## config.mk

```make
export PLATFORM = ihp-sg13g2
export DESIGN_NAME = mem_arb_ctrl_32_12_flat
export DESIGN_NICKNAME = d
export VERILOG_FILES = /design/src/rtl/mem_arb_ctrl_32_12_pkg.sv /design/src/rtl/mem_arb_ctrl_32_12_if.sv /design/src/rtl/mem_arb_ctrl_32_12_rr_arb2.sv /design/src/rtl/mem_arb_ctrl_32_12.sv /design/src/flat_wrapper.sv
export SDC_FILE = /design/constraint.sdc
export NUM_CORES = 1
export LEC_CHECK = 0
export BUFFER_PORTS_ARGS = -buffer_cell sg13g2_buf_2
export CAP_MARGIN = 20
export CELL_PAD_IN_SITES_DETAIL_PLACEMENT = 1
export CELL_PAD_IN_SITES_GLOBAL_PLACEMENT = 1
export CORE_ASPECT_RATIO = 0.7
export CORE_UTILIZATION = 43
export DETAILED_ROUTE_END_ITERATION = 8
export GPL_ROUTABILITY_DRIVEN = 0
export HOLD_SLACK_MARGIN = 0.02
export PLACE_DENSITY = 0.89
export SYNTH_ARGS = -nofsm -noshare
export SYNTH_HDL_FRONTEND = slang
export SYNTH_SLANG_ARGS = --single-unit
```

## constraint.sdc

```tcl
create_clock -name clock -period 2.4 [get_ports clock]
set_input_delay 0.12 -clock clock [delete_from_list [all_inputs] [get_ports clock]]
set_output_delay 0.12 -clock clock [all_outputs]
set_load 0.03 [all_outputs]
```

## src/rtl/mem_arb_ctrl_32_12_pkg.sv

```systemverilog
// Shared constants and types for the two-port SRAM front-end controller.
package mem_arb_pkg;
    localparam int DATA_W    = 32;
    localparam int ADDR_W    = 12;
    localparam int MEM_DEPTH = 4096;

    typedef enum logic [0:0] {
        ST_INIT  = 1'b0,
        ST_SERVE = 1'b1
    } state_e;

    typedef struct packed {
        logic valid;
        logic port;
    } rd_tag_t;
endpackage

```

## src/rtl/mem_arb_ctrl_32_12_if.sv

```systemverilog
// Requester ports and SRAM macro pins of the controller, bundled as one bus.
interface mem_arb_ctrl_32_12_if;
    import mem_arb_pkg::*;

    logic              req0, we0, gnt0, rvalid0;
    logic [ADDR_W-1:0] addr0;
    logic [DATA_W-1:0] wdata0, rdata0;
    logic              req1, we1, gnt1, rvalid1;
    logic [ADDR_W-1:0] addr1;
    logic [DATA_W-1:0] wdata1, rdata1;
    logic              mem_chip_en, mem_rd_en, mem_wr_en;
    logic [ADDR_W-1:0] mem_addr;
    logic [DATA_W-1:0] mem_wr_data, mem_rd_data;

    modport master (
        output req0, we0, addr0, wdata0, req1, we1, addr1, wdata1, mem_rd_data,
        input  gnt0, rvalid0, rdata0, gnt1, rvalid1, rdata1,
        input  mem_chip_en, mem_addr, mem_rd_en, mem_wr_en, mem_wr_data
    );

    modport slave (
        input  req0, we0, addr0, wdata0, req1, we1, addr1, wdata1, mem_rd_data,
        output gnt0, rvalid0, rdata0, gnt1, rvalid1, rdata1,
        output mem_chip_en, mem_addr, mem_rd_en, mem_wr_en, mem_wr_data
    );
endinterface

```

## src/rtl/mem_arb_ctrl_32_12_rr_arb2.sv

```systemverilog
// Two-way round-robin arbiter: on contention the port not granted last wins.
module rr_arb2 (
    input  logic       clock,
    input  logic       reset,
    input  logic [1:0] req,
    input  logic       advance,
    output logic [1:0] gnt
);
    logic last_q, last_d;

    // Grant decode; last_q holds the most recently granted port.
    always_comb begin
        gnt = 2'b00;
        case (req)
            2'b01:   gnt = 2'b01;
            2'b10:   gnt = 2'b10;
            2'b11:   gnt = last_q ? 2'b01 : 2'b10;
            default: gnt = 2'b00;
        endcase
    end

    // Pointer moves only when a grant is actually taken.
    always_comb begin
        last_d = last_q;
        if (advance) begin
            last_d = gnt[1];
        end else begin
            last_d = last_q;
        end
    end

    // Reset to "port 1 was last" so port 0 is preferred first.
    always_ff @(posedge clock) begin
        if (reset) begin
            last_q <= 1'b1;
        end else begin
            last_q <= last_d;
        end
    end
endmodule

```

## src/rtl/mem_arb_ctrl_32_12.sv

```systemverilog
// SRAM front end: zero-fill after reset, then round-robin sharing between two
// requesters with registered memory commands and fixed-latency read return.
module mem_arb_ctrl_32_12
    import mem_arb_pkg::*;
#(
    parameter int RD_LAT  = 1,
    parameter bit INIT_EN = 1'b1
) (
    input  logic                clock,
    input  logic                reset,
    output logic                init_done,
    mem_arb_ctrl_32_12_if.slave bus
);
    localparam logic [ADDR_W:0] LAST_ADDR = (ADDR_W + 1)'(MEM_DEPTH - 1);
    localparam state_e          RST_STATE = INIT_EN ? ST_INIT : ST_SERVE;

    state_e             state_q, state_d;
    logic [ADDR_W:0]    init_cnt_q, init_cnt_d;
    logic               chip_en_q, chip_en_d, rd_en_q, rd_en_d, wr_en_q, wr_en_d;
    logic [ADDR_W-1:0]  addr_q, addr_d;
    logic [DATA_W-1:0]  wdata_q, wdata_d;
    rd_tag_t [RD_LAT:0] tag_q, tag_d;
    rd_tag_t            push_tag_s, tag_out_s;
    logic               rvalid0_q, rvalid0_d, rvalid1_q, rvalid1_d;
    logic [DATA_W-1:0]  rdata0_q, rdata0_d, rdata1_q, rdata1_d;
    logic               serve_s, advance_s;
    logic [1:0]         arb_req_s, arb_gnt_s;

    assign serve_s   = (state_q == ST_SERVE) && !reset;
    assign arb_req_s = serve_s ? {bus.req1, bus.req0} : 2'b00;
    assign advance_s = |arb_gnt_s;

    rr_arb2 u_arb (
        .clock   (clock),
        .reset   (reset),
        .req     (arb_req_s),
        .advance (advance_s),
        .gnt     (arb_gnt_s)
    );

    assign init_done       = serve_s;
    assign bus.gnt0        = arb_gnt_s[0];
    assign bus.gnt1        = arb_gnt_s[1];
    assign bus.rvalid0     = rvalid0_q;
    assign bus.rvalid1     = rvalid1_q;
    assign bus.rdata0      = rdata0_q;
    assign bus.rdata1      = rdata1_q;
    assign bus.mem_chip_en = chip_en_q;
    assign bus.mem_rd_en   = rd_en_q;
    assign bus.mem_wr_en   = wr_en_q;
    assign bus.mem_addr    = addr_q;
    assign bus.mem_wr_data = wdata_q;

    // FSM and next memory command: sweep writes during INIT, winner's access in SERVE.
    always_comb begin
        state_d    = state_q;
        init_cnt_d = init_cnt_q;
        chip_en_d  = 1'b0;
        rd_en_d    = 1'b0;
        wr_en_d    = 1'b0;
        addr_d     = addr_q;
        wdata_d    = wdata_q;
        push_tag_s = '0;
        case (state_q)
            ST_INIT: begin
                chip_en_d  = 1'b1;
                wr_en_d    = 1'b1;
                addr_d     = init_cnt_q[ADDR_W-1:0];
                wdata_d    = '0;
                init_cnt_d = init_cnt_q + (ADDR_W + 1)'(1);
                if (init_cnt_q == LAST_ADDR) begin
                    state_d = ST_SERVE;
                end else begin
                    state_d = ST_INIT;
                end
            end
            ST_SERVE: begin
                state_d = ST_SERVE;
                if (arb_gnt_s[0]) begin
                    chip_en_d  = 1'b1;
                    wr_en_d    = bus.we0;
                    rd_en_d    = !bus.we0;
                    addr_d     = bus.addr0;
                    wdata_d    = bus.wdata0;
                    push_tag_s = '{valid: !bus.we0, port: 1'b0};
                end else if (arb_gnt_s[1]) begin
                    chip_en_d  = 1'b1;
                    wr_en_d    = bus.we1;
                    rd_en_d    = !bus.we1;
                    addr_d     = bus.addr1;
                    wdata_d    = bus.wdata1;
                    push_tag_s = '{valid: !bus.we1, port: 1'b1};
                end else begin
                    chip_en_d = 1'b0;
                end
            end
            default: begin
                state_d = ST_INIT;
            end
        endcase
    end

    // Tag shift register aligns the port id with mem_rd_data RD_LAT cycles later.
    always_comb begin
        tag_d    = '0;
        tag_d[0] = push_tag_s;
        for (int i = 1; i <= RD_LAT; i++) begin
            tag_d[i] = tag_q[i-1];
        end
    end

    // Steer returning read data to the tagged port; data holds between pulses.
    always_comb begin
        tag_out_s = tag_q[RD_LAT];
        rvalid0_d = tag_out_s.valid && !tag_out_s.port;
        rvalid1_d = tag_out_s.valid && tag_out_s.port;
        if (rvalid0_d) begin
            rdata0_d = bus.mem_rd_data;
        end else begin
            rdata0_d = rdata0_q;
        end
        if (rvalid1_d) begin
            rdata1_d = bus.mem_rd_data;
        end else begin
            rdata1_d = rdata1_q;
        end
    end

    // State registers; reset also flushes in-flight read tags.
    always_ff @(posedge clock) begin
        if (reset) begin
            state_q    <= RST_STATE;
            init_cnt_q <= '0;
            chip_en_q  <= 1'b0;
            rd_en_q    <= 1'b0;
            wr_en_q    <= 1'b0;
            addr_q     <= '0;
            wdata_q    <= '0;
            tag_q      <= '0;
            rvalid0_q  <= 1'b0;
            rvalid1_q  <= 1'b0;
            rdata0_q   <= '0;
            rdata1_q   <= '0;
        end else begin
            state_q    <= state_d;
            init_cnt_q <= init_cnt_d;
            chip_en_q  <= chip_en_d;
            rd_en_q    <= rd_en_d;
            wr_en_q    <= wr_en_d;
            addr_q     <= addr_d;
            wdata_q    <= wdata_d;
            tag_q      <= tag_d;
            rvalid0_q  <= rvalid0_d;
            rvalid1_q  <= rvalid1_d;
            rdata0_q   <= rdata0_d;
            rdata1_q   <= rdata1_d;
        end
    end
endmodule

```

## src/flat_wrapper.sv

```systemverilog
// flat-port wrapper written by rule: the top's interface ports become plain ports
module mem_arb_ctrl_32_12_flat import mem_arb_pkg::*;
#(
    parameter int RD_LAT  = 1,
    parameter bit INIT_EN = 1'b1
)
  (clock, reset, init_done, bus_req0, bus_we0, bus_addr0, bus_wdata0, bus_req1, bus_we1, bus_addr1, bus_wdata1, bus_mem_rd_data, bus_gnt0, bus_rvalid0, bus_rdata0, bus_gnt1, bus_rvalid1, bus_rdata1, bus_mem_chip_en, bus_mem_addr, bus_mem_rd_en, bus_mem_wr_en, bus_mem_wr_data);
  mem_arb_ctrl_32_12_if bus_i ();
  input  logic clock;
  input  logic reset;
  output logic init_done;
  input wire logic [$bits(bus_i.req0)-1:0] bus_req0;
  input wire logic [$bits(bus_i.we0)-1:0] bus_we0;
  input wire logic [$bits(bus_i.addr0)-1:0] bus_addr0;
  input wire logic [$bits(bus_i.wdata0)-1:0] bus_wdata0;
  input wire logic [$bits(bus_i.req1)-1:0] bus_req1;
  input wire logic [$bits(bus_i.we1)-1:0] bus_we1;
  input wire logic [$bits(bus_i.addr1)-1:0] bus_addr1;
  input wire logic [$bits(bus_i.wdata1)-1:0] bus_wdata1;
  input wire logic [$bits(bus_i.mem_rd_data)-1:0] bus_mem_rd_data;
  output wire logic [$bits(bus_i.gnt0)-1:0] bus_gnt0;
  output wire logic [$bits(bus_i.rvalid0)-1:0] bus_rvalid0;
  output wire logic [$bits(bus_i.rdata0)-1:0] bus_rdata0;
  output wire logic [$bits(bus_i.gnt1)-1:0] bus_gnt1;
  output wire logic [$bits(bus_i.rvalid1)-1:0] bus_rvalid1;
  output wire logic [$bits(bus_i.rdata1)-1:0] bus_rdata1;
  output wire logic [$bits(bus_i.mem_chip_en)-1:0] bus_mem_chip_en;
  output wire logic [$bits(bus_i.mem_addr)-1:0] bus_mem_addr;
  output wire logic [$bits(bus_i.mem_rd_en)-1:0] bus_mem_rd_en;
  output wire logic [$bits(bus_i.mem_wr_en)-1:0] bus_mem_wr_en;
  output wire logic [$bits(bus_i.mem_wr_data)-1:0] bus_mem_wr_data;
  assign bus_i.req0 = bus_req0;
  assign bus_i.we0 = bus_we0;
  assign bus_i.addr0 = bus_addr0;
  assign bus_i.wdata0 = bus_wdata0;
  assign bus_i.req1 = bus_req1;
  assign bus_i.we1 = bus_we1;
  assign bus_i.addr1 = bus_addr1;
  assign bus_i.wdata1 = bus_wdata1;
  assign bus_i.mem_rd_data = bus_mem_rd_data;
  assign bus_gnt0 = bus_i.gnt0;
  assign bus_rvalid0 = bus_i.rvalid0;
  assign bus_rdata0 = bus_i.rdata0;
  assign bus_gnt1 = bus_i.gnt1;
  assign bus_rvalid1 = bus_i.rvalid1;
  assign bus_rdata1 = bus_i.rdata1;
  assign bus_mem_chip_en = bus_i.mem_chip_en;
  assign bus_mem_addr = bus_i.mem_addr;
  assign bus_mem_rd_en = bus_i.mem_rd_en;
  assign bus_mem_wr_en = bus_i.mem_wr_en;
  assign bus_mem_wr_data = bus_i.mem_wr_data;
  mem_arb_ctrl_32_12 #(.RD_LAT(RD_LAT), .INIT_EN(INIT_EN)) u_core (.clock(clock), .reset(reset), .init_done(init_done), .bus(bus_i));
endmodule
```

==> results of run 1 <==
[final cells by class]
| cell class | count | area, um2 | share of cell area [%] |
|---|---|---|---|
| Clock buffer | 49 | 1500 | 8.66 |
| Clock inverter | 3 | 16.3 | 0.0940 |
| Inverter | 6 | 36.3 | 0.209 |
| Multi-Input combinational cell | 442 | 4000 | 23.0 |
| Sequential cell | 131 | 6420 | 36.9 |
| Tie cell | 131 | 951 | 5.47 |
| Timing Repair Buffer | 412 | 4440 | 25.6 |
[synthesized netlist by cell type]
library cell  count  area [um2]
nand2_1         148        1070
dfrbpq_1        131        6420
a21oi_1          70         635
nor2_1           60         435
o21ai_1          45         408
a221oi_1         33         479
buf_1            28         203
nand3_1          16         145
nand3b_1         12         152
or2_1            12         109
buf_2            11        99.8
buf_8             7         165
xnor2_1           6        87.1
and2_1            5        45.4
and3_1            5        63.5
inv_1             4        21.8
xor2_1            4        58.1
a21o_1            3        38.1
a21oi_2           3        43.5
buf_16            3         136
nand2b_1          3        27.2
nand4_1           3        32.7
nor2b_1           3        27.2
nor2b_2           3        38.1
nor4_1            3        32.7
and4_1            2        29.0
buf_4             2        29.0
inv_2             2        14.5
nand2_2           1        10.9
nand2b_2          1        14.5
nor3_2            1        16.3
tiehi             1        7.26
[layout by cell type, fill, tap and decap left out, drive strengths merged, types with 16 or more instances in the layout]
cell         netlist  routed
a221oi            33      33
nand3             16      16
nand2            149     149
dfrbpq           131     131
o21ai             45      45
nor2              60      60
tiehi              1     131
buf               51     349
a21oi             73      73
dlygate4sd3        0     112
[worst max-delay path: stages]
cell	delay, ps
dlygate4sd3_1	370
buf_2	130
buf_1	200
nor2b_2	80
a21oi_2	170
buf_1	210
buf_1	190
buf_1	240
a221oi_1	130
dlygate4sd3_1	430
nor2_1	120
[kinds of logic (layout without fill, tap and decap cells)]
group                     count (synthesis)  after routing
buffers and inverters                    57            470
xor gates and xnor gates                 10             10
AOI/OAI and AO/OA                       154            154
and+or+nand+nor                         278            278
other                                     1            131
DFF                                     131            131
[through the flow]
stage               hold slack, ps  utilization (%)  cells
global placement               258             55.3   1010
floorplan                      201                -    761
finish                        58.5             68.6   1174
CTS                           32.1             68.6   1174
detailed placement             258             55.3   1010
global route                  71.4             68.6   1174
[power breakdown]
| group | internal [W] | switching [W] |
|---|---|---|
| combinational | 0.000141 | 0.000119 |
| clock | 0.00198 | 0.000859 |
| sequential | 0.00296 | 0.00000452 |
| total | 0.00508 | 0.000983 |
[per-layer routing]
| layer | share of wire [%] | wire length (um) | global-route usage, % | vias up |
|---|---|---|---|---|
| Metal4 | 5.2 | 1970 | 0.945 | 3 |
| Metal2 | 58 | 21900 | 36.4 | 3188 |
| Metal1 | - | - | - | 3217 |
| Metal3 | 37 | 13800 | 16.7 | 247 |
| Metal5 | 0.066 | 25 | 0 | - |
[registers in the layout, indices dropped and copies added (netlist names), 2 cells and up]
signal                  count
u_core.bus.mem_addr        12
u_core.bus.rdata1          32
u_core.tag_out_s            2
u_core.tag_d                2
u_core.bus.rdata0          32
u_core.bus.mem_wr_data     32
u_core.init_cnt_q          13
[final timing paths]
check / depth (start not counted) / startpoint / slack [ps] / end
setup / recovery: 11 / reset / 230 / u_core.bus.mem_wr_data[29]$_SDFFE_PP0P_
hold / removal: 4 / bus_addr0[2] / 60 / u_core.bus.mem_addr[2]$_SDFFE_PP0P_
hold reg to reg: 1 / u_core.tag_d[2]$_SDFF_PP0_ / 260 / u_core.tag_out_s[0]$_SDFF_PP0_
setup reg to reg: 8 / u_core.state_q$_SDFF_PP0_ / 380 / u_core.bus.mem_wr_data[29]$_SDFFE_PP0P_
[repair_timing]
action	in CTS	in global routing
hold endpoints to repair	112	0
setup buffers	0	0
hold buffers	112	0
==> reports/metrics.yaml, run 1 <==
global_routing:
  grt_pass1_vias: 6991
  antenna_found_initial: 0
  grt_remaining_overflow: 0
  grt_pass1_wl_um: 55900
  grt_use_total_pct: 12.9
  grt_max_degree: 17
detailed_routing:
  routed_wl_um: 37700
  routedWlPerCell_um: 32.1
  via_per_inst: 5.67
  num_vias: 6655
  drt_iter0_drc: 407
  ant_nets: 0
  firstDrtPassIters: 5
  drc: 0
clock_network:
  cts_max_level: 5
  clockBufferDepth: 3
  clkTransAtPathRegs_ps: 30
  numCtsBuffers: 49
  cts.sinks: 131
  clk_latency_ps: 360
  tritoncts: "done"
  cts_resized: 0
  cts-root-buf: "buf_8"
place:
  port_buffers: 241
  hpwl_um: 23000
  placed_area_um2: 14000
  preCtsSetupSlack_ps: 875
sta:
  finalSetupTns_ps: 0
  drv_fanout: 1
  worstMarginPinSlew_ps: 265
  period_share_pct: 90.5
  drv_slew: 0
  rsz0062_at_grt: "false"
  slew_headroom_pct: 89.4
  setup_ws_ps: 229
  max_freq_mhz: 461
  fin_skew_ps: 6.53
  finalSetupViolCount: 0
  period_needed_ps: 2170
  hold_violations: 0
synth:
  ys_seq_area_share_pct: 57.8
  synth_warnings: 1
  synth_xor_area_share_pct: 1.31
  synth_compound_area_share_pct: 14.5
  synth_cell_types: 32
  ys_ff_latch: 131
  synth_comb_area_leader: "simple AND/OR/NAND/NOR gates"
  muxShareOfSynthArea_pct: 0
  syn_inst: 631
  syn_area_per_cell_um2: 17.6
  synth-simple-area-share_pct: 20.3
  synth_area_um2: 11100
pwr:
  power.leakage_nw: 501
  ir_worst_vdd_mv: 10.3
  power_w: 0.00606
  p_per_area_nw_per_um2: 349
final_layout:
  final_nets: 1299
  areaGrowthSynthToFinish_pct: 56.5
  diodes: 0
  design_area_um2: 17400
  drive_gt1_share_pct: 25.6
  n_fill_cell: 1638
critical_path:
  cp.required_ps: 2620
  arrival_ps: 2390
  crit_fanout: 8
  start_kind: "primary input"
  crit_type: "primary input to register"
  cp-end-kind: "register"
die:
  ioPinCount: 242
  die_w_um: 227
  start_util_pct: 43.8
  taps: 0
  row_count: 35
  core_area_um2: 25300
  die_h_um: 169
  die_area_um2: 38500
run:
  cap_violations: 0
hold_path:
  worst_hold_path_type: "primary input to register"
run_status:
  status: "complete, but fails checks"
  failed_checks: "max-fanout violations"
Note: power is estimated with default switching activity, not from simulation.
==> run 2: changes to the inputs <==
--- a/config.mk
+++ b/config.mk
@@ -10,6 +10,7 @@
 export CELL_PAD_IN_SITES_DETAIL_PLACEMENT = 1
 export CELL_PAD_IN_SITES_GLOBAL_PLACEMENT = 1
 export CORE_ASPECT_RATIO = 0.7
+export CORE_MARGIN = 22
 export CORE_UTILIZATION = 43
 export DETAILED_ROUTE_END_ITERATION = 8
 export GPL_ROUTABILITY_DRIVEN = 0
==> constraint.sdc (replaced) <==
create_clock -name clock -period 2.7 [get_ports clock]
set_input_delay 0.135 -clock clock [delete_from_list [all_inputs] [get_ports clock]]
set_output_delay 0.135 -clock clock [all_outputs]
set_load 0.03 [all_outputs]
==> run 2 against run 1 <==
Net effect:
- the run still ends with max-fanout violations unresolved
- die area up 9.5%
- clock skew increased by 3.9 ps
- critical path type is now register to register
- cell count fell by 0.68%
- global-route usage fell by 0.21 points
- critical path depth down 4
- sequential share of layout area up 0.30 points
- routed wire length increased by 7.0%
- worst setup slack improved by 520 ps
- largest power group unchanged
- highest routed layer is now Metal4
- total power shrank 11%
==> reports/metrics.yaml, run 2 (synthesis results as in run 1) <==
detailed_routing:
  wl_metal3_um: 14200  # +3.3%
  drt_iter0_drc: 456  # +12%
  num_vias: 6796  # +2.1%
  firstDrtPassIters: 4  # -1
  metal2_length_um: 23400  # +6.6%
  routed_wl_um: 40400  # +7.0%
  drc: 0  # unchanged
  metal4_length_um: 2720  # +38%
  ant_nets: 0  # unchanged
  routedWlPerCell_um: 34.6  # +7.7%
  via_per_inst: 5.83  # +2.8%
run_status:
  failed_checks: "max-fanout violations"
  status: "complete, but fails checks"
final_layout:
  n_fill_cell: 1614  # -1.5%
  multi_input_area_um2: 4000  # unchanged
  areaGrowthSynthToFinish_pct: 55.3
  final_nets: 1291  # -0.62%
  drive_gt1_share_pct: 25.8  # +0.18 points
  seq_area_um2: 6420  # unchanged
  diodes: 0  # unchanged
  layout.cells.most_common: "buf_2"
  mostFrequentLayoutCells: "buf_2 (241), nand2_1 (148), dfrbpq_1 (131), tiehi (131), dlygate4sd3_1 (103)"
  final_cells: 1166  # -0.68%
clock_network:
  clk_latency_ps: 370  # about the same
  post-cts-setup-buffers: 0  # unchanged
  postCtsHoldBufs: 103  # -8.0%
  cts_resized: 0  # unchanged
  clkTransAtPathRegs_ps: 20  # about the same
  cts_max_level: 5  # unchanged
  cts.sinks: 131  # unchanged
  numCtsBuffers: 49  # unchanged
  cts-root-buf: "buf_8"
  tritoncts: "done"
  clockBufferDepth: 3  # unchanged
sta:
  period_needed_ps: 1950
  hold_violations: 0  # unchanged
  finalSetupTns_ps: 0  # unchanged
  whs_ps: 59.7  # +1.13 ps
  max_freq_mhz: 513
  drv_fanout: 1  # unchanged
  finalSetupViolCount: 0  # unchanged
  fin_skew_ps: 10.5  # +3.94 ps
  period_share_pct: 72.2
  rsz0062_at_grt: "false"
  drv_slew: 0  # unchanged
  slew_headroom_pct: 86.1  # -3.3 points
  worstMarginPinSlew_ps: 348  # +83.8 ps
pwr:
  p_per_area_nw_per_um2: 314  # -10%
  sw_frac_of_total_pct: 16.5  # +0.28 points
  power_w: 0.00540  # -11%
  p_int_w: 0.00451  # -11%
  sequentialPowerShare_pct: 48.8  # -0.2 points
  power_switching_w: 0.000891  # -9.4%
  power_frac_clock_pct: 47.0  # +0.2 points
  ir_worst_vdd_mv: 6.55  # -36%
  power.leakage_nw: 512  # +2.3%
  pwr-share-comb_pct: 4.2  # about the same
critical_path:
  r2r_setup_slack_ps: 750  # +370 ps
  rr_worst_depth: 7  # -1
  arrival_ps: 2180  # -210 ps
  crit_type: "register to register"
  cp-end-kind: "register"
  start_kind: "register"
  cp.required_ps: 2930  # +310 ps
  r2r_start: "u_core.state_q$_SDFF_PP0_"
  crit_fanout: 8  # unchanged
  rr_endpoint: "u_core.bus.mem_wr_data[23]$_SDFFE_PP0P_"
die:
  die_w_um: 236  # +4.0%
  die_h_um: 178  # +5.3%
  row_count: 35  # unchanged
  core_area_um2: 25300  # unchanged
  ioPinCount: 242  # unchanged
  taps: 0  # unchanged
  die_area_um2: 42100  # +9.5%
  start_util_pct: 43.8  # unchanged
global_routing:
  antenna_found_initial: 0  # unchanged
  grt_pass1_wl_um: 58700  # +5.0%
  grt_use_total_pct: 12.7  # -0.21 points
  grt_pass1_vias: 7185  # +2.8%
  grt_max_degree: 17  # unchanged
  grt_remaining_overflow: 0  # unchanged
hold_path:
  worst_hold_path_type: "primary input to register"
  hp-start: "bus_wdata1[7]"
  hold_end: "u_core.bus.mem_wr_data[7]$_SDFFE_PP0P_"
  hold_depth: 3  # -1
place:
  port_buffers: 241  # unchanged
  placedCellCount: 1011  # +0.099%
  hpwl_um: 24100  # +4.7%
run:
  cap_violations: 0  # unchanged
==> run 2: area by class of cell <==
cell class / count / area share [%]
tie: 131 / 5.52
clock buffer: 49 / 8.73
timing repair buffer: 404 / 25.0
multi-input combinational: 442 / 23.2
sequential: 131 / 37.2
inverter: 6 / 0.211
clock inverter: 3 / 0.0948
==> run 2: layer usage <==
layer   share of wire (%)  global-route usage [%]  vias up
Metal3                 35                    15.7      277
Metal5                  0                       0        -
Metal2                 58                    36.2     3323
Metal1                  -                       -     3196
Metal4                6.7                    1.63        0
==> run 2: power by group through the flow <==
stage | Combinational [W] | Clock [W] | Sequential (W)
finish | 0.000228 | 0.00254 | 0.00264
CTS | 0.000206 | 0.00250 | 0.00264
global placement | 0.000134 | 0 | 0.00266
floorplan | 0.0000553 | 0 | 0.00266
detailed placement | 0.000137 | 0 | 0.00266
global route | 0.000243 | 0.00265 | 0.00264
==> run 2: how the worst max path moves through the flow <==
stage | slack [ps] | end | startpoint | cells past startpoint
3_3_place_gp | 1230 | u_core.bus.rdata1[1]$_SDFFE_PP0P_ | reset | 8
5_1_grt | 680 | u_core.bus.mem_wr_data[23]$_SDFFE_PP0P_ | u_core.state_q$_SDFF_PP0_ | 7
2_1_floorplan | 1700 | u_core.bus.mem_wr_data[23]$_SDFFE_PP0P_ | u_core.state_q$_SDFF_PP0_ | 6
6_report | 750 | u_core.bus.mem_wr_data[23]$_SDFFE_PP0P_ | u_core.state_q$_SDFF_PP0_ | 7
3_5_place_dp | 1150 | u_core.bus.rdata1[1]$_SDFFE_PP0P_ | reset | 8
4_1_cts | 1010 | u_core.bus.mem_wr_data[17]$_SDFFE_PP0P_ | u_core.state_q$_SDFF_PP0_ | 7
==> run 2: metrics by stage <==
stage / setup WS (ps) / instance area [um2] / utilization [%]
global placement: 1230 / 14000 / 55.4
finish: 750 / 17200 / 68.0
CTS: 1010 / 17200 / 68.0
floorplan: 1700 / 12000 / -
detailed placement: 1150 / 14000 / 55.4
global route: 677 / 17200 / 68.0
==> run 2: worst max-delay path: stages, from the launching register on <==
cell           delay, ps
dfrbpq_1             260
nor2b_2              230
and3_1               220
buf_1                170
buf_1                210
a221oi_1             150
dlygate4sd3_1        460
nor2_1               100
